<file path="src/rtl/wb_arbiter.sv">
// wb_arbiter: writeback arbiter for the execution units (0 = multiplier, 1 = divider).
// Each requester has one result slot. Every cycle, unless the writeback port is blocked,
// one valid slot that is not being flushed is granted. That slot drives the registered
// OUT_* beat on the next edge.
//
// Configuration:
//   WB_ARB_FIXED_PRIO_EN  defined   -> the lowest valid index wins, and no rotating pointer exists
//                         undefined -> round-robin, starting at rr_ptr_q
//
// Ports:
//   clk, rst                 clock; synchronous active-high reset
//   IN_valid/result/tag/nmDst/sqN   per-requester result offer
//   OUT_stall                per-requester stall (combinational); requester holds its offer
//   IN_wbBlock               writeback port taken by a higher-priority unit this cycle
//   IN_branchTaken/branchSqN mispredict flush; younger sequence numbers are discarded
//   OUT_valid/result/tag/nmDst/sqN/src   registered writeback beat and its source index

module wb_arbiter #(
    parameter int unsigned NUM_REQ = 2,
    parameter int unsigned DATA_W  = 32,
    parameter int unsigned SQN_W   = 6,
    localparam int unsigned SRC_W  = (NUM_REQ > 1) ? $clog2(NUM_REQ) : 1
) (
    input  logic                           clk,
    input  logic                           rst,
    input  logic [NUM_REQ-1:0]             IN_valid,
    input  logic [NUM_REQ-1:0][DATA_W-1:0] IN_result,
    input  logic [NUM_REQ-1:0][SQN_W-1:0]  IN_tag,
    input  logic [NUM_REQ-1:0][4:0]        IN_nmDst,
    input  logic [NUM_REQ-1:0][SQN_W-1:0]  IN_sqN,
    output logic [NUM_REQ-1:0]             OUT_stall,
    input  logic                           IN_wbBlock,
    input  logic                           IN_branchTaken,
    input  logic [SQN_W-1:0]               IN_branchSqN,
    output logic                           OUT_valid,
    output logic [DATA_W-1:0]              OUT_result,
    output logic [SQN_W-1:0]               OUT_tag,
    output logic [4:0]                     OUT_nmDst,
    output logic [SQN_W-1:0]               OUT_sqN,
    output logic [SRC_W-1:0]               OUT_src
);

    // True when s is younger than the mispredicted branch. The modular difference is
    // read as signed, so the test stays correct when sequence numbers wrap.
    function automatic logic is_flushed(input logic [SQN_W-1:0] s,
                                        input logic             taken,
                                        input logic [SQN_W-1:0] branch_sqn);
        logic [SQN_W-1:0] diff;
        diff = s - branch_sqn;
        return taken && !diff[SQN_W-1] && (diff != '0);
    endfunction

    logic [NUM_REQ-1:0]             slot_valid_q;
    logic [NUM_REQ-1:0][DATA_W-1:0] slot_result_q;
    logic [NUM_REQ-1:0][SQN_W-1:0]  slot_tag_q;
    logic [NUM_REQ-1:0][4:0]        slot_nm_dst_q;
    logic [NUM_REQ-1:0][SQN_W-1:0]  slot_sqn_q;
`ifndef WB_ARB_FIXED_PRIO_EN
    logic [SRC_W-1:0]               rr_ptr_q;
`endif

    logic [NUM_REQ-1:0] slot_flush;
    logic [NUM_REQ-1:0] eligible;
    logic [NUM_REQ-1:0] in_flush;
    logic [NUM_REQ-1:0] grant;
    logic [NUM_REQ-1:0] capture;
    logic               grant_any;
    logic [SRC_W-1:0]   grant_idx;
    logic [DATA_W-1:0]  sel_result;
    logic [SQN_W-1:0]   sel_tag;
    logic [4:0]         sel_nm_dst;
    logic [SQN_W-1:0]   sel_sqn;

    always_comb begin
        slot_flush = '0;
        eligible   = '0;
        in_flush   = '0;
        grant      = '0;
        capture    = '0;
        grant_any  = 1'b0;
        grant_idx  = '0;
        sel_result = '0;
        sel_tag    = '0;
        sel_nm_dst = '0;
        sel_sqn    = '0;
        OUT_stall  = '0;

        for (int i = 0; i < NUM_REQ; i++) begin
            slot_flush[i] = slot_valid_q[i] &&
                            is_flushed(slot_sqn_q[i], IN_branchTaken, IN_branchSqN);
            eligible[i]   = slot_valid_q[i] && !slot_flush[i];
            in_flush[i]   = is_flushed(IN_sqN[i], IN_branchTaken, IN_branchSqN);
        end

        if (!IN_wbBlock) begin
`ifdef WB_ARB_FIXED_PRIO_EN
            for (int i = 0; i < NUM_REQ; i++) begin
                if (!grant_any && eligible[i]) begin
                    grant_any = 1'b1;
                    grant_idx = SRC_W'(i);
                end
            end
`else
            // First pass covers rr_ptr..NUM_REQ-1, and the second pass wraps to 0..rr_ptr-1.
            for (int i = 0; i < NUM_REQ; i++) begin
                if (!grant_any && eligible[i] && (i >= int'(rr_ptr_q))) begin
                    grant_any = 1'b1;
                    grant_idx = SRC_W'(i);
                end
            end
            for (int i = 0; i < NUM_REQ; i++) begin
                if (!grant_any && eligible[i] && (i < int'(rr_ptr_q))) begin
                    grant_any = 1'b1;
                    grant_idx = SRC_W'(i);
                end
            end
`endif
        end

        for (int i = 0; i < NUM_REQ; i++) begin
            grant[i] = grant_any && (grant_idx == SRC_W'(i));
            if (grant[i]) begin
                sel_result = slot_result_q[i];
                sel_tag    = slot_tag_q[i];
                sel_nm_dst = slot_nm_dst_q[i];
                sel_sqn    = slot_sqn_q[i];
            end
            OUT_stall[i] = !rst && slot_valid_q[i] && !grant[i];
            capture[i]   = IN_valid[i] && !OUT_stall[i] && !in_flush[i];
        end
    end

    always_ff @(posedge clk) begin
        if (rst) begin
            slot_valid_q <= '0;
`ifndef WB_ARB_FIXED_PRIO_EN
            rr_ptr_q     <= '0;
`endif
            OUT_valid    <= 1'b0;
            OUT_result   <= '0;
            OUT_tag      <= '0;
            OUT_nmDst    <= '0;
            OUT_sqN      <= '0;
            OUT_src      <= '0;
        end else begin
            for (int i = 0; i < NUM_REQ; i++) begin
                // Capturing wins over clearing, so a granted slot refills in the same cycle.
                if (capture[i]) begin
                    slot_valid_q[i]  <= 1'b1;
                    slot_result_q[i] <= IN_result[i];
                    slot_tag_q[i]    <= IN_tag[i];
                    slot_nm_dst_q[i] <= IN_nmDst[i];
                    slot_sqn_q[i]    <= IN_sqN[i];
                end else if (grant[i] || slot_flush[i]) begin
                    slot_valid_q[i]  <= 1'b0;
                end
            end

            OUT_valid <= grant_any;
            if (grant_any) begin
                OUT_result <= sel_result;
                OUT_tag    <= sel_tag;
                OUT_nmDst  <= sel_nm_dst;
                OUT_sqN    <= sel_sqn;
                OUT_src    <= grant_idx;
`ifndef WB_ARB_FIXED_PRIO_EN
                if (grant_idx == SRC_W'(NUM_REQ - 1)) begin
                    rr_ptr_q <= '0;
                end else begin
                    rr_ptr_q <= grant_idx + 1'b1;
                end
`endif
            end
        end
    end

endmodule
</file>
<file path="config.mk">
export PLATFORM = asap7
export DESIGN_NAME = wb_arbiter
export DESIGN_NICKNAME = d
export VERILOG_FILES = /design/src/rtl/wb_arbiter.sv
export SDC_FILE = /design/constraint.sdc
export NUM_CORES = 1
export LEC_CHECK = 0
export BUFFER_PORTS_ARGS = -buffer_cell BUFx4_ASAP7_75t_R
export CAP_MARGIN = 30
export CORE_UTILIZATION = 35
export CORNER = BC
export CTS_CLUSTER_SIZE = 20
export DETAILED_ROUTE_END_ITERATION = 6
export PLACE_DENSITY_LB_ADDON = 0.08
export SYNTH_ARGS = -nofsm -noshare
export SYNTH_HDL_FRONTEND = slang
export SYNTH_SLANG_ARGS = --single-unit
</file>
<file path="constraint.sdc">
# times in ps, capacitances in fF
create_clock -name clk -period 380 [get_ports clk]
set_input_delay 38 -clock clk [delete_from_list [all_inputs] [get_ports clk]]
set_output_delay 38 -clock clk [all_outputs]
set_load 3 [all_outputs]
</file>
<file path="asap7_excerpts/config.mk">
# Excerpt of asap7/config.mk
# The design's config.mk overrides what is set with ?=.
export DONT_USE_CELLS          = *x1p*_ASAP7* *xp*_ASAP7*
export DONT_USE_CELLS          += SDF* ICG*
export IO_PLACER_H             ?= M4
export IO_PLACER_V             ?= M5
export PLACE_DENSITY ?= 0.60
export MIN_ROUTING_LAYER       ?= M2
export MIN_CLK_ROUTING_LAYER   ?= M4
export MAX_ROUTING_LAYER       ?= M7
</file>
<file path="asap7_excerpts/tech.lef">
# Excerpt of asap7/lef/asap7_tech_1x_201209.lef
LAYER M2
  TYPE ROUTING ;
  DIRECTION HORIZONTAL ;
  WIDTH 0.018 ;
  PITCH 0.045 0.036 ;
END M2
LAYER M3
  TYPE ROUTING ;
  DIRECTION VERTICAL ;
  PITCH 0.036 ;
  WIDTH 0.018 ;
END M3
LAYER M4
  TYPE ROUTING ;
  DIRECTION HORIZONTAL ;
  PITCH 0.048 ;
  WIDTH 0.024 ;
END M4
LAYER M5
  TYPE ROUTING ;
  DIRECTION VERTICAL ;
  PITCH 0.048 ;
  WIDTH 0.024 ;
END M5
LAYER M6
  TYPE ROUTING ;
  DIRECTION HORIZONTAL ;
  PITCH 0.064 ;
  WIDTH 0.032 ;
END M6
LAYER M7
  TYPE ROUTING ;
  DIRECTION VERTICAL ;
  PITCH 0.064 ;
  WIDTH 0.032 ;
  TYPE ROUTING ;
  DIRECTION VERTICAL ;
END M7
# Excerpt of asap7/lef/asap7sc7p5t_28_R_1x_220121a.lef
SITE asap7sc7p5t
  CLASS CORE ;
  SIZE 0.054 BY 0.270 ;
END asap7sc7p5t
</file>
<file path="asap7_excerpts/setRC.tcl">
# Excerpt of asap7/setRC.tcl
# kohm/um and fF/um, for estimates until the routed wires are extracted.
set_layer_rc -layer M2 -resistance 4.62311E-02 -capacitance 1.84542E-01
set_layer_rc -layer M3 -resistance 3.63251E-02 -capacitance 1.53955E-01
set_layer_rc -layer M4 -resistance 2.03083E-02 -capacitance 1.89434E-01
set_layer_rc -layer M5 -resistance 1.93005E-02 -capacitance 1.71593E-01
set_layer_rc -layer M6 -resistance 1.18619E-02 -capacitance 1.76146E-01
set_layer_rc -layer M7 -resistance 1.25311E-02 -capacitance 1.47030E-01
set_wire_rc -signal -resistance 3.23151E-02 -capacitance 1.73323E-01
set_wire_rc -clock -resistance 5.13971E-02 -capacitance 1.44549E-01
</file>
<file path="asap7_excerpts/cells.lib">
/* An excerpt, not the whole library; the values are those that the flow read. Cells: for some kinds
   of gate, the type with the most instances after synthesis of the first run. Some cells of the
   worst setup path after synthesis of the first run are included. Some of that path's arcs have
   their delay table, in full. Of an arc's conditions, only those that set its delay on the path are
   kept. All files have the units and conditions of the first. Other cells, attributes and tables
   are omitted. */
/* asap7/lib/NLDM/asap7sc7p5t_INVBUF_RVT_FF_nldm_220122.lib.gz */
library (asap7sc7p5t_INVBUF_RVT_FF_nldm_211120) {
  delay_model : table_lookup;
  capacitive_load_unit (1,ff);
  leakage_power_unit : "1pW";
  time_unit : "1ps";
  voltage_unit : "1V";
  nom_temperature : 0;
  nom_voltage : 0.77;
  operating_conditions (PVT_0P77V_0C) {
    process : 1;
    temperature : 0;
    voltage : 0.77;
  }
  cell (BUFx2_ASAP7_75t_R) {
    area : 0.0729;
    leakage_power () {
      value : 86.9786;
    }
    pin (Y) {
      direction : output;
      function : "A";
    }
    pin (A) {
      direction : input;
      capacitance : 0.577042;
      rise_capacitance : 0.577042;
      fall_capacitance : 0.576706;
    }
  }
  cell (INVx1_ASAP7_75t_R) {
    area : 0.04374;
    leakage_power () {
      value : 32.6162;
    }
    pin (Y) {
      direction : output;
      function : "!A";
    }
    pin (A) {
      direction : input;
      capacitance : 0.683716;
      rise_capacitance : 0.683678;
      fall_capacitance : 0.683716;
    }
  }
}
/* asap7/lib/NLDM/asap7sc7p5t_SIMPLE_RVT_FF_nldm_211120.lib.gz */
library (asap7sc7p5t_SIMPLE_RVT_FF_nldm_250407) {
  lu_table_template (delay_template_7x7) {
    variable_1 : input_net_transition;
    variable_2 : total_output_net_capacitance;
  }
  cell (MAJx2_ASAP7_75t_R) {
    area : 0.13122;
    pin (Y) {
      direction : output;
      function : "(A * B) + (A * C) + (B * C)";
      timing () {
        related_pin : "C";
        timing_sense : positive_unate;
        timing_type : combinational;
        when : "(A * !B)";
        cell_rise (delay_template_7x7) {
          index_1 ("5, 10, 20, 40, 80, 160, 320");
          index_2 ("1.44, 2.88, 5.76, 11.52, 23.04, 46.08, 92.16");
          values ( \
            "17.1537, 19.7419, 24.1581, 32.1533, 47.51, 77.9558, 138.705", \
            "18.2485, 20.8352, 25.2554, 33.2554, 48.6157, 79.0622, 139.815", \
            "20.1717, 22.7621, 27.18, 35.1827, 50.5486, 80.9877, 141.749", \
            "23.0946, 25.7364, 30.2163, 38.2822, 53.6787, 84.1276, 144.905", \
            "27.2113, 29.942, 34.5037, 42.6272, 58.0876, 88.5768, 149.359", \
            "32.2836, 35.1887, 39.9032, 48.157, 63.6137, 94.1578, 154.992", \
            "38.1136, 41.3925, 46.5212, 54.9882, 70.6203, 101.191, 162.034" \
          );
        }
      }
    }
    pin (A) {
      direction : input;
      capacitance : 0.660089;
      rise_capacitance : 0.660089;
      fall_capacitance : 0.659783;
    }
    pin (B) {
      direction : input;
      capacitance : 1.2507;
      rise_capacitance : 1.23965;
      fall_capacitance : 1.2507;
    }
    pin (C) {
      direction : input;
      capacitance : 1.07706;
      rise_capacitance : 1.07451;
      fall_capacitance : 1.07706;
    }
  }
  cell (OR3x1_ASAP7_75t_R) {
    area : 0.08748;
    cell_leakage_power : 72.8067;
    leakage_power () {
      value : 72.8067;
    }
    pin (Y) {
      direction : output;
      function : "(A) + (B) + (C)";
    }
    pin (A) {
      direction : input;
      capacitance : 0.653695;
      rise_capacitance : 0.653695;
      fall_capacitance : 0.652467;
    }
    pin (B) {
      direction : input;
      capacitance : 0.613187;
      rise_capacitance : 0.60146;
      fall_capacitance : 0.613187;
    }
    pin (C) {
      direction : input;
      capacitance : 0.646268;
      rise_capacitance : 0.633163;
      fall_capacitance : 0.646268;
    }
  }
  cell (OR5x1_ASAP7_75t_R) {
    area : 0.11664;
    pin (Y) {
      direction : output;
      function : "(A) + (B) + (C) + (D) + (E)";
      timing () {
        related_pin : "E";
        timing_sense : positive_unate;
        timing_type : combinational;
        cell_fall (delay_template_7x7) {
          index_1 ("5, 10, 20, 40, 80, 160, 320");
          index_2 ("0.72, 1.44, 2.88, 5.76, 11.52, 23.04, 46.08");
          values ( \
            "31.5083, 34.6834, 39.835, 48.3359, 63.0679, 90.3514, 143.77", \
            "32.3439, 35.5111, 40.6736, 49.1681, 63.9006, 91.1815, 144.6", \
            "33.7983, 36.968, 42.1233, 50.6051, 65.3382, 92.6386, 146.06", \
            "36.176, 39.3605, 44.5211, 53.0345, 67.7755, 95.0875, 148.482", \
            "39.1863, 42.4702, 47.7857, 56.4203, 71.3412, 98.781, 152.188", \
            "43.464, 46.8916, 52.3713, 61.2829, 76.4368, 104.05, 157.606", \
            "50.9656, 54.6716, 60.5459, 69.905, 85.5438, 113.487, 167.243" \
          );
        }
      }
    }
    pin (A) {
      direction : input;
      capacitance : 0.56734;
      rise_capacitance : 0.56734;
      fall_capacitance : 0.565436;
    }
    pin (B) {
      direction : input;
      capacitance : 0.522478;
      rise_capacitance : 0.511084;
      fall_capacitance : 0.522478;
    }
    pin (C) {
      direction : input;
      capacitance : 0.520474;
      rise_capacitance : 0.508527;
      fall_capacitance : 0.520474;
    }
    pin (D) {
      direction : input;
      capacitance : 0.52088;
      rise_capacitance : 0.508005;
      fall_capacitance : 0.52088;
    }
    pin (E) {
      direction : input;
      capacitance : 0.561649;
      rise_capacitance : 0.547954;
      fall_capacitance : 0.561649;
    }
  }
  cell (XNOR2x2_ASAP7_75t_R) {
    area : 0.16038;
    pin (Y) {
      direction : output;
      function : "(A * B) + (!A * !B)";
      timing () {
        related_pin : "B";
        timing_sense : non_unate;
        timing_type : combinational;
        cell_rise (delay_template_7x7) {
          index_1 ("5, 10, 20, 40, 80, 160, 320");
          index_2 ("1.44, 2.88, 5.76, 11.52, 23.04, 46.08, 92.16");
          values ( \
            "20.2804, 22.5535, 26.6155, 34.3538, 49.5949, 79.9903, 140.713", \
            "21.748, 24.0141, 28.081, 35.8203, 51.0566, 81.4498, 142.173", \
            "24.3823, 26.647, 30.717, 38.4573, 53.7024, 84.1071, 144.818", \
            "27.984, 30.251, 34.3231, 42.0639, 57.2969, 87.6904, 148.423", \
            "33.1852, 35.4639, 39.5367, 47.2814, 62.5536, 92.9038, 153.617", \
            "40.6356, 42.9341, 47.0218, 54.7773, 70.0252, 100.459, 161.107", \
            "51.6216, 53.9281, 58.0407, 65.8239, 81.1063, 111.496, 172.279" \
          );
        }
      }
    }
    pin (A) {
      direction : input;
      capacitance : 1.08224;
      rise_capacitance : 1.07583;
      fall_capacitance : 1.08224;
    }
    pin (B) {
      direction : input;
      capacitance : 1.01434;
      rise_capacitance : 1.01434;
      fall_capacitance : 0.918217;
    }
  }
}
/* asap7/lib/NLDM/asap7sc7p5t_SEQ_RVT_FF_nldm_220123.lib */
library (asap7sc7p5t_SEQ_RVT_FF_nldm_220123) {
  cell (DFFHQNx1_ASAP7_75t_R) {
    area : 0.2916;
    leakage_power () {
      value : 150.698;
    }
    pin (QN) {
      direction : output;
      function : "IQN";
    }
    pin (CLK) {
      direction : input;
      capacitance : 0.52201;
      rise_capacitance : 0.517449;
      fall_capacitance : 0.52201;
    }
    pin (D) {
      direction : input;
      capacitance : 0.62135;
      rise_capacitance : 0.62135;
      fall_capacitance : 0.619256;
    }
    ff (IQN,IQNN) {
      clocked_on : "CLK";
      next_state : "!D";
    }
  }
}
</file>
* Use of the excerpt's cells after synthesis of the first run
** Instances and area
- OR3x1 :: number 202, area 17.671 um^2
- INVx1 :: number 164, area 7.173 um^2
- DFFHQNx1 :: number 152, area 44.323 um^2
- BUFx2 :: number 121, area 8.821 um^2
- OR5x1 :: number 52, area 6.065 um^2
- XNOR2x2 :: number 9, area 1.443 um^2
- MAJx2 :: number 4, area 0.525 um^2
- other types (33) :: number 550, area 62.534 um^2
- total :: number 1254, area 148.556 um^2

* Slew, load and delay along the worst setup path after synthesis of the first run
Ideal clock, no wire load.
** Start of the path
- Path kind :: input port to flip-flop
- Arrival at the input port :: 38.0 ps
** Arcs
- BUFx3 :: pins A -> Y, transitions fall -> fall, input slew 0.0 ps, load 8.55 fF, cell delay 17.2 ps
- NAND2x1 :: pins A -> Y, transitions fall -> rise, input slew 17.2 ps, load 1.07 fF, cell delay 12.6 ps
- MAJx2 :: pins C -> Y, transitions rise -> rise, input slew 13.9 ps, load 1.07 fF, cell delay 18.3 ps
- MAJx2 :: pins C -> Y, transitions rise -> rise, input slew 8.0 ps, load 1.65 fF, cell delay 18.2 ps
- FAx1 :: pins CI -> CON, transitions rise -> fall, input slew 9.8 ps, load 1.65 fF, cell delay 16.3 ps
- FAx1 :: pins CI -> CON, transitions fall -> rise, input slew 29.7 ps, load 1.01 fF, cell delay 22.2 ps
- XNOR2x2 :: pins B -> Y, transitions rise -> rise, input slew 32.3 ps, load 1.01 fF, cell delay 25.9 ps
- XNOR2x2 :: pins B -> Y, transitions rise -> fall, input slew 8.2 ps, load 0.43 fF, cell delay 23.5 ps
- OA211x2 :: pins B -> Y, transitions fall -> fall, input slew 6.1 ps, load 3.97 fF, cell delay 30.5 ps
- OR2x2 :: pins A -> Y, transitions fall -> fall, input slew 17.5 ps, load 2.31 fF, cell delay 21.0 ps
- BUFx2 :: pins A -> Y, transitions fall -> fall, input slew 10.5 ps, load 5.63 fF, cell delay 21.0 ps
- BUFx2 :: pins A -> Y, transitions fall -> fall, input slew 17.0 ps, load 5.62 fF, cell delay 23.0 ps
- OR5x1 :: pins E -> Y, transitions fall -> fall, input slew 17.1 ps, load 0.44 fF, cell delay 32.1 ps
- OA211x2 :: pins C -> Y, transitions fall -> fall, input slew 9.8 ps, load 0.62 fF, cell delay 26.9 ps
** At the end point
- Arrival time :: 346.9 ps
- Data required time :: 369.9 ps
- Setup slack :: 23.0 ps

==> impl_metrics.env, run 1 <==
export IMPL_status="finished clean"
export IMPL_synth_fa_ha_area_share_pct=0.903
export IMPL_ys_seq_area_share_pct=29.8
export IMPL_crit_required_ps=342
export IMPL_finalSetupViolCount=0
export IMPL_cp_cell_sequence="XOR2x1, AND5x2, OR5x1, OA211x2, OA21x2, BUFx4"
export IMPL_fin_nets=1439
export IMPL_die_w_um=22.6
export IMPL_cts_sinks=152
export IMPL_cts_tree="done"
export IMPL_avgRoutedWirePerCell_um=2.87
export IMPL_synthesis_area_um2=149
export IMPL_powerDensity_mw_per_mm2=23000
export IMPL_synthesis_nets=1368
export IMPL_n_antenna_cell=0
export IMPL_grt_usage_pct=9.87
export IMPL_numPortBuffers=162
export IMPL_synth_async_sr_flop_share_pct=0
export IMPL_r2r_end="slot_result_q[36]"
export IMPL_wirelength_mm=4.27
export IMPL_ctsResizeCount=0
export IMPL_relSlewSlack_pct=37.2
export IMPL_synthSimpleGateAreaFrac_pct=34.7
export IMPL_leakage_nw=106
export IMPL_final_max_slew_viol_count=0
export IMPL_drive_gt1_share_pct=35.5
export IMPL_r2r_start="slot_sqn_q[3]"
export IMPL_place_ws_ps=19.3
export IMPL_cp_end_kind="output port"
export IMPL_r2r_cells=7
export IMPL_synthCells=1254
export IMPL_h_tree_depth=4
export IMPL_ant_nets=0
export IMPL_core_um2=422
export IMPL_clock_skew_ps=5.72
export IMPL_ys_flop_type="DFFHQNx1"
export IMPL_grt_max_degree=102
export IMPL_clk_pin_slew_worst_paths_ps=14
export IMPL_globalRouteOverflowTotal=0
export IMPL_crit_type="reg2out"
export IMPL_final_core_util_pct=40.0
export IMPL_cp_arrival_ps=320
export IMPL_worst_path_max_delay_cell="DFFHQNx1"
export IMPL_place_congestion=0.555
export IMPL_hold_ws_ps=8.36
export IMPL_via_per_inst=8.14
export IMPL_max_vdd_ir_drop_mv=5.69
export IMPL_crit_start="slot_sqn_q[3]"
export IMPL_fp_dieH_um=22.6
export IMPL_rsz0062_at_grt="no"
export IMPL_ys_seq_elements=152
export IMPL_maxCapViolations=0
export IMPL_hold_violations=0
export IMPL_reg2reg_slack_ps=73
export IMPL_synthXorXnorAreaFrac_pct=1.85
export IMPL_clkLatencyLatePin_ps=66
export IMPL_drc=0
export IMPL_min_period_over_period_pct=94.2
export IMPL_initial_utilization_pct=35.2
export IMPL_endpoint="OUT_stall[1]"
export IMPL_syn_avg_cell_area_um2=0.118
export IMPL_die_area_um2=511
export IMPL_grt_pass1_vias=10700
export IMPL_p_total_w=0.00390
export IMPL_critPathMaxStageDelay_ps=60
export IMPL_worst_pin_slew_ps=201
export IMPL_start_kind="flop"
export IMPL_fin_crit_ps=358
export IMPL_max_freq_mhz=2790
export IMPL_drt_iter0_drc=308
export IMPL_dp_final_hpwl_mm=2.86
export IMPL_num_vias=12100
export IMPL_syn2layout_area_growth_pct=13.8
export IMPL_cts_buffer_depth=2
export IMPL_crit_family="compound AO/OA/AOI/OAI gates"
export IMPL_pin_count=163
export IMPL_grt_pass1_wl_mm=6.31
export IMPL_fin_ws_ps=22.1
export IMPL_cp_max_fo=20
export IMPL_drt_pass1_iter_count=6
export IMPL_post_cts_setup_buffers=0
export IMPL_synth_compound_area_share_pct=20.6
export IMPL_root_buffer="BUFx4"
export IMPL_synth_cell_types=40
export IMPL_yosysWarnings=1
export IMPL_synth_comb_area_leader="simple AND/OR/NAND/NOR gates"
export IMPL_cp_num_buf_inv=1
export IMPL_hold_path_class="in2reg"
export IMPL_cts_hold_fix_buffers=0
export IMPL_rows=76
export IMPL_crit_cells=6
export IMPL_hold_depth=3
export IMPL_cts_buffers=17
export IMPL_tns_ps=0
==> per-layer routing <==
layer | global-route usage (%) | wire length, um | vias up
M1 | - | - | 4634
M2 | 26.7 | 2040 | 6752
M5 | 2.21 | 103 | 0
M4 | 2.12 | 291 | 108
M3 | 17.4 | 1830 | 628
M6 | 0 | 0 | 0
M7 | 0 | 0 | -
==> registers in the layout, summed over array words and instances (netlist names) <==
| name | cells |
|---|---|
| slot_sqn_q | 12 |
| slot_valid_q | 2 |
| slot_nm_dst_q | 10 |
| OUT_tag | 6 |
| slot_tag_q | 12 |
| OUT_nmDst | 5 |
| OUT_sqN | 6 |
| slot_result_q | 64 |
| rr_ptr_q | 1 |
| OUT_valid | 1 |
| OUT_result | 32 |
| OUT_src | 1 |
==> tightest hold or removal path: stages <==
cell and delay (ps):
BUFx4 14, OR4x1 10, OA21x2 12
==> stage by stage <==
step           instance area, um2  instances
3_3_place_gp                  162       1457
5_1_grt                       169       1489
2_1_floorplan                 149       1254
6_report                      169       1489
4_1_cts                       169       1489
3_5_place_dp                  163       1458
==> cells by family (layout without fill, tap and decap cells) <==
logic type                 count (synthesis)  count (layout)
xor gates and xnor gates                  17              17
buffers and inverters                    305             388
adders and majority gates                  8               8
DFF                                      152             152
AOI/OAI and AO/OA                        232             232
and+or+nand+nor                          540             540
==> placed cells by master, fill, tap and decap left out, types with 49 or more instances in the layout <==
master	netlist	final
OR5x1	52	52
NOR2x1	53	52
OR3x1	202	202
OA21x2	103	103
NAND2x1	59	59
AND5x1	49	49
AND2x2	59	59
OR4x1	52	52
DFFHQNx1	152	152
OA211x2	54	54
INVx1	164	163
AOI221x1	49	49
BUFx4	0	163
==> cells in the mapped netlist (2+ instances only) <==
master / number / area, um2
OR3x1: 202 / 17.7
INVx1: 164 / 7.17
DFFHQNx1: 152 / 44.3
BUFx2: 121 / 8.82
OA21x2: 103 / 10.5
AND2x2: 59 / 5.16
NAND2x1: 59 / 5.16
OA211x2: 54 / 6.30
NOR2x1: 53 / 4.64
OR4x1: 52 / 5.31
OR5x1: 52 / 6.07
AND5x1: 49 / 5.72
AOI221x1: 49 / 10.0
BUFx3: 16 / 1.40
XNOR2x2: 9 / 1.44
XOR2x2: 6 / 0.962
AO21x1: 4 / 0.350
AOI211x1: 4 / 0.700
FAx1: 4 / 0.816
MAJx2: 4 / 0.525
OAI22x1: 4 / 0.583
OR2x2: 4 / 0.350
AND3x1: 3 / 0.262
AO211x2: 3 / 0.700
BUFx6f: 3 / 0.437
OAI21x1: 3 / 0.350
AND4x1: 2 / 0.204
AND5x2: 2 / 0.583
AO22x1: 2 / 0.262
AOI22x1: 2 / 0.292
==> report_power, final <==
group | switching [W] | internal [W]
clock | 0.000261 | 0.000428
combinational | 0.000939 | 0.000940
sequential | 0.000211 | 0.00112
==> area by class of cell <==
class,instances,area (um2)
clock buffer,26,5.64
inverter,164,7.20
tap,152,4.43
sequential,152,44.3
fill,2120,253
multi-input combinational,797,86.4
clock inverter,5,0.671
timing repair buffer,193,20.4
==> worst min-delay path by stage <==
stage / slack (ps) / startpoint / end
global placement: 46 / slot_result_q[40] / slot_result_q[40]
global route: 5 / IN_result[45] / slot_result_q[45]
floorplan: 45 / slot_nm_dst_q[5] / slot_nm_dst_q[5]
finish: 8 / IN_result[47] / slot_result_q[47]
detailed placement: 46 / slot_result_q[45] / slot_result_q[45]
CTS: 5 / IN_result[47] / slot_result_q[47]
Note: power is estimated with default switching activity, not from simulation.
==> run 2: changes to the inputs <==
CORE_MARGIN = 3   (was default)
PLACE_DENSITY = 0.66   (was default)
PLACE_DENSITY_LB_ADDON = default   (was 0.08)
TNS_END_PERCENT = 100   (was default)
==> run 2 against run 1 <==
  * The run now ends with max-slew violations unresolved
  * Sequential share of layout area about the same
  * Critical endpoint is now OUT_stall[0]
  * Largest cell class unchanged
  * Die area is 39% higher
  * Via count about the same
  * Design area shrank 0.16%
==> impl_metrics.env, run 2 (same netlist as run 1, synthesis figures left out) <==
export IMPL_crit_required_ps=342
export IMPL_max_freq_mhz=2830
export IMPL_fin_crit_ps=354
export IMPL_initial_utilization_pct=35.7
export IMPL_grt_usage_pct=7.05
export IMPL_p_comb_share_pct=48.6
export IMPL_drt_pass1_iter_count=4
export IMPL_cp_num_buf_inv=1
export IMPL_syn2layout_area_growth_pct=13.6
export IMPL_p_int_w=0.00247
export IMPL_cts_buffers=17
export IMPL_ant_nets=0
export IMPL_place_congestion=0.561
export IMPL_p_sw_share_pct=36.5
export IMPL_h_tree_depth=4
export IMPL_rows=75
export IMPL_powerDensity_mw_per_mm2=23100
export IMPL_drc=0
export IMPL_cp_end_kind="output port"
export IMPL_seqPwrFrac_pct=34.1
export IMPL_design_area_um2=169
export IMPL_maxCapViolations=0
export IMPL_clkLatencyLatePin_ps=65
export IMPL_crit_type="reg2out"
export IMPL_start_kind="flop"
export IMPL_globalRouteOverflowTotal=0
export IMPL_fin_nets=1440
export IMPL_critPathMaxStageDelay_ps=50
export IMPL_core_um2=417
export IMPL_tns_ps=0
export IMPL_avgRoutedWirePerCell_um=2.90
export IMPL_worst_path_max_delay_cell="DFFHQNx1"
export IMPL_worst_pin_slew_ps=370
export IMPL_layout_common_cells="202 x OR3x1, 163 x INVx1, 163 x BUFx4"
export IMPL_crit_family="compound AO/OA/AOI/OAI gates"
export IMPL_clk_pin_slew_worst_paths_ps=13
export IMPL_n_antenna_cell=0
export IMPL_p_total_w=0.00389
export IMPL_final_max_slew_viol_count=49
export IMPL_placed_area_um2=163
export IMPL_final_common_cell="OR3x1"
export IMPL_pwr_share_clk_pct=17.2
export IMPL_max_vdd_ir_drop_mv=8.02
export IMPL_reg_largest_list="slot_result_q (64), OUT_result (32)"
export IMPL_via_per_inst=8.13
export IMPL_drive_gt1_share_pct=35.5
export IMPL_relSlewSlack_pct=-15.7
export IMPL_hold_ws_ps=10.1
export IMPL_root_buffer="BUFx4"
export IMPL_grt_max_degree=107
export IMPL_leakage_nw=106
export IMPL_die_area_um2=708
export IMPL_dp_final_hpwl_mm=3.05
export IMPL_power_switching_w=0.00142
export IMPL_grt_pass1_vias=10700
export IMPL_rsz0062_at_grt="no"
export IMPL_cp_arrival_ps=316
export IMPL_clock_skew_ps=5.07
export IMPL_hold_path_class="in2reg"
export IMPL_cp_max_fo=25
export IMPL_status="complete, but fails checks"
export IMPL_place_ws_ps=20.3
export IMPL_post_cts_setup_buffers=0
export IMPL_num_vias=12100
export IMPL_cts_hold_fix_buffers=0
export IMPL_finalSetupViolCount=0
export IMPL_numPortBuffers=162
export IMPL_cts_tree="done"
export IMPL_hold_violations=0
export IMPL_regMostFlops="slot_result_q"
export IMPL_die_w_um=26.6
export IMPL_fp_dieH_um=26.6
export IMPL_wirelength_mm=4.32
export IMPL_largest_register_ffs=64
export IMPL_cts_sinks=152
export IMPL_violations="max-slew violations"
export IMPL_drt_iter0_drc=342
export IMPL_fin_ws_ps=26.3
export IMPL_pin_count=163
export IMPL_crit_top_cell="OA211x2"
export IMPL_ctsResizeCount=0
export IMPL_min_period_over_period_pct=93.1
export IMPL_grt_pass1_wl_mm=6.31
export IMPL_cp_cell_sequence="XNOR2x2, OR4x1, OA211x2, OA211x2, NOR2x1, AOI211x1, BUFx4"
export IMPL_cts_buffer_depth=2
[run 2: cell types whose count changed in the layout (fill, tap and decap cells not counted), sizes merged]
| cell | previous run | this run |
|---|---|---|
| INV | 168 | 172 |
| BUF | 219 | 217 |
[run 2: tightest hold or removal path, cell delays in order]
cell and delay (ps):
BUFx4 14, OR4x1 10, OA21x2 12
[run 2: per-layer routing]
metal	wire length [um]	up-vias	global-route usage (%)	share of wire, %
M1	-	4637	-	-
M2	1800	6615	17.0	42
M3	1780	732	11.6	41
M4	470	128	3.09	11
M5	272	0	3.14	6.3
M6	0	0	0	0
M7	0	-	0	0
[run 2: power groups by stage]
| stage | sequential, W | combinational [W] | clock (W) |
|---|---|---|---|
| global placement | 0.00134 | 0.00185 | 0 |
| floorplan | 0.00129 | 0.00158 | 0 |
| finish | 0.00133 | 0.00189 | 0.000671 |
| global route | 0.00134 | 0.00196 | 0.000696 |
| CTS | 0.00133 | 0.00187 | 0.000677 |
| detailed placement | 0.00135 | 0.00186 | 0 |
[run 2: worst paths after layout]
check	cells after the start	slack [ps]	startpoint	end
setup / recovery	7	26	slot_sqn_q[10]	OUT_stall[0]
hold / removal	3	10	IN_tag[7]	slot_tag_q[7]
setup reg to reg	5	61	slot_valid_q[0]	slot_result_q[4]
hold reg to reg	2	46	slot_result_q[51]	slot_result_q[51]
[run 2: cell type report]
cell class                      instances  area [um2]
Fill cell                            2039         248
Multi-Input combinational cell        797        86.4
Sequential cell                       152        44.3
Timing Repair Buffer                  194        20.3
Inverter                              164        7.20
Clock buffer                           23        5.15
Tap cell                              150        4.37
Clock inverter                          9        1.05
[run 2: stage by stage]
step / cells / utilization (%)
3_5_place_dp: 1457 / 39.0
2_1_floorplan: 1254 / -
6_report: 1489 / 40.5
3_3_place_gp: 1457 / 39.0
5_1_grt: 1489 / 40.5
4_1_cts: 1489 / 40.5
==> run 3: changes to the inputs <==
PLACE_DENSITY = default   (was 0.66)
==> run 3 against run 2 <==
  * The run now ends clean
  * Wire length rose by 3.0%
  * Global-route usage increased by 0.17 points
  * Maximum frequency decreased by 2.4%
  * Highest routed layer unchanged
==> impl_metrics.env, run 3 (same netlist as run 1, synthesis figures left out) <==
export IMPL_status="finished clean"
export IMPL_p_int_w=0.00241
export IMPL_syn2layout_area_growth_pct=13.6
export IMPL_cp_cell_sequence="XOR2x1, AND5x2, OR5x1, OA211x2, OA21x2, BUFx4"
export IMPL_post_cts_setup_buffers=0
export IMPL_cts_buffers=17
export IMPL_seqPwrFrac_pct=34.7
export IMPL_initial_utilization_pct=35.7
export IMPL_cp_max_fo=24
export IMPL_pin_count=163
export IMPL_clock_skew_ps=5.68
export IMPL_relSlewSlack_pct=42.1
export IMPL_max_freq_mhz=2760
export IMPL_leakage_nw=106
export IMPL_regMostFlops="slot_result_q"
export IMPL_hold_path_class="in2reg"
export IMPL_cp_end_kind="output port"
export IMPL_worst_pin_slew_ps=185
export IMPL_critPathMaxStageDelay_ps=59
export IMPL_clk_pin_slew_worst_paths_ps=15
export IMPL_ctsResizeCount=0
export IMPL_cts_sinks=152
export IMPL_drc=0
export IMPL_max_vdd_ir_drop_mv=5.28
export IMPL_via_per_inst=8.19
export IMPL_drt_pass1_iter_count=4
export IMPL_grt_max_degree=98
export IMPL_rows=75
export IMPL_worst_path_max_delay_cell="DFFHQNx1"
export IMPL_power_switching_w=0.00142
export IMPL_largest_register_ffs=64
export IMPL_pwr_share_clk_pct=16.0
export IMPL_avgRoutedWirePerCell_um=2.98
export IMPL_core_um2=417
export IMPL_powerDensity_mw_per_mm2=22700
export IMPL_fin_crit_ps=362
export IMPL_tns_ps=0
export IMPL_n_antenna_cell=0
export IMPL_start_kind="flop"
export IMPL_multi_input_area_um2=86.4
export IMPL_clkLatencyLatePin_ps=66
export IMPL_layout_common_cells="202 x OR3x1, 163 x INVx1, 163 x BUFx4"
export IMPL_seq_area_um2=44.3
export IMPL_cp_num_buf_inv=1
export IMPL_maxCapViolations=0
export IMPL_crit_type="reg2out"
export IMPL_h_tree_depth=4
export IMPL_wirelength_mm=4.45
export IMPL_final_max_slew_viol_count=0
export IMPL_p_comb_share_pct=49.3
export IMPL_cts_tree="done"
export IMPL_reg_largest_list="slot_result_q (64), OUT_result (32)"
export IMPL_grt_usage_pct=7.22
export IMPL_drt_iter0_drc=312
export IMPL_numPortBuffers=162
export IMPL_die_w_um=26.6
export IMPL_drive_gt1_share_pct=35.8
export IMPL_num_vias=12200
export IMPL_grt_pass1_wl_mm=6.42
export IMPL_ant_nets=0
export IMPL_globalRouteOverflowTotal=0
export IMPL_min_period_over_period_pct=95.4
export IMPL_fp_dieH_um=26.6
export IMPL_finalSetupViolCount=0
export IMPL_hold_ws_ps=7.53
export IMPL_place_congestion=0.564
export IMPL_cts_hold_fix_buffers=0
export IMPL_cts_buffer_depth=2
export IMPL_cp_arrival_ps=324
export IMPL_final_common_cell="OR3x1"
export IMPL_crit_required_ps=342
export IMPL_dp_final_hpwl_mm=3.14
export IMPL_grt_pass1_vias=10700
export IMPL_hold_violations=0
export IMPL_rsz0062_at_grt="no"
export IMPL_fin_nets=1447
export IMPL_p_sw_share_pct=37.0
export IMPL_nFillCells=2088
export IMPL_root_buffer="BUFx4"
export IMPL_die_area_um2=708
export IMPL_crit_family="compound AO/OA/AOI/OAI gates"
## run 3: cell count changes in the layout (fill, tap and decap cells not counted)
cell / before / now
INVx5: 5 / 2
BUFx24: 4 / 1
BUFx12: 1 / 2
INVx6: 0 / 1
BUFx6f: 11 / 18
BUFx3: 20 / 21
BUFx2: 0 / 2
## run 3: worst paths after layout
check	startpoint	endpoint	slack, ps	depth (start not counted)
max reg2reg	slot_sqn_q[3]	slot_result_q[48]	72	7
min reg2reg	slot_result_q[48]	slot_result_q[48]	46	2
min	IN_tag[7]	slot_tag_q[7]	8	3
max	slot_sqn_q[3]	OUT_stall[1]	18	6
## run 3: power groups by stage
stage | clock (W) | combinational, W | sequential (W)
finish | 0.000613 | 0.00189 | 0.00133
global route | 0.000633 | 0.00198 | 0.00134
CTS | 0.000616 | 0.00189 | 0.00133
detailed placement | 0 | 0.00188 | 0.00135
global placement | 0 | 0.00187 | 0.00134
floorplan | 0 | 0.00158 | 0.00129
## run 3: layer usage
layer | up-vias | track usage [%] | routed length (um)
M1 | 4648 | - | -
M2 | 6730 | 17.7 | 1880
M3 | 734 | 12.2 | 1860
M4 | 135 | 2.93 | 464
M5 | 0 | 2.69 | 245
M6 | 0 | 0 | 0
M7 | - | 0 | 0
## run 3: through the flow
stage / cell area [um2] / cells / setup slack, ps / util (%) / power [W]
after CTS: 169 / 1495 / 14.0 / 40.5 / 0.00383
after floorplan: 149 / 1254 / 23.0 / - / 0.00287
after detailed placement: 163 / 1464 / 21.1 / 39.2 / 0.00323
after global placement: 163 / 1464 / 21.4 / 39.2 / 0.00321
final: 169 / 1495 / 17.6 / 40.5 / 0.00383
after global routing: 169 / 1495 / 5.31 / 40.5 / 0.00395
## run 3: layout make-up
class / count / area share [%]
Multi-Input combinational cell: 797 / 51.2
Sequential cell: 152 / 26.3
Timing Repair Buffer: 201 / 12.4
Inverter: 164 / 4.27
Clock buffer: 24 / 2.76
Tap cell: 150 / 2.59
Clock inverter: 7 / 0.510
## run 3: worst min-delay path, cell delays in order
cell and delay, ps:
BUFx4 14, OR4x1 10, OA21x2 12
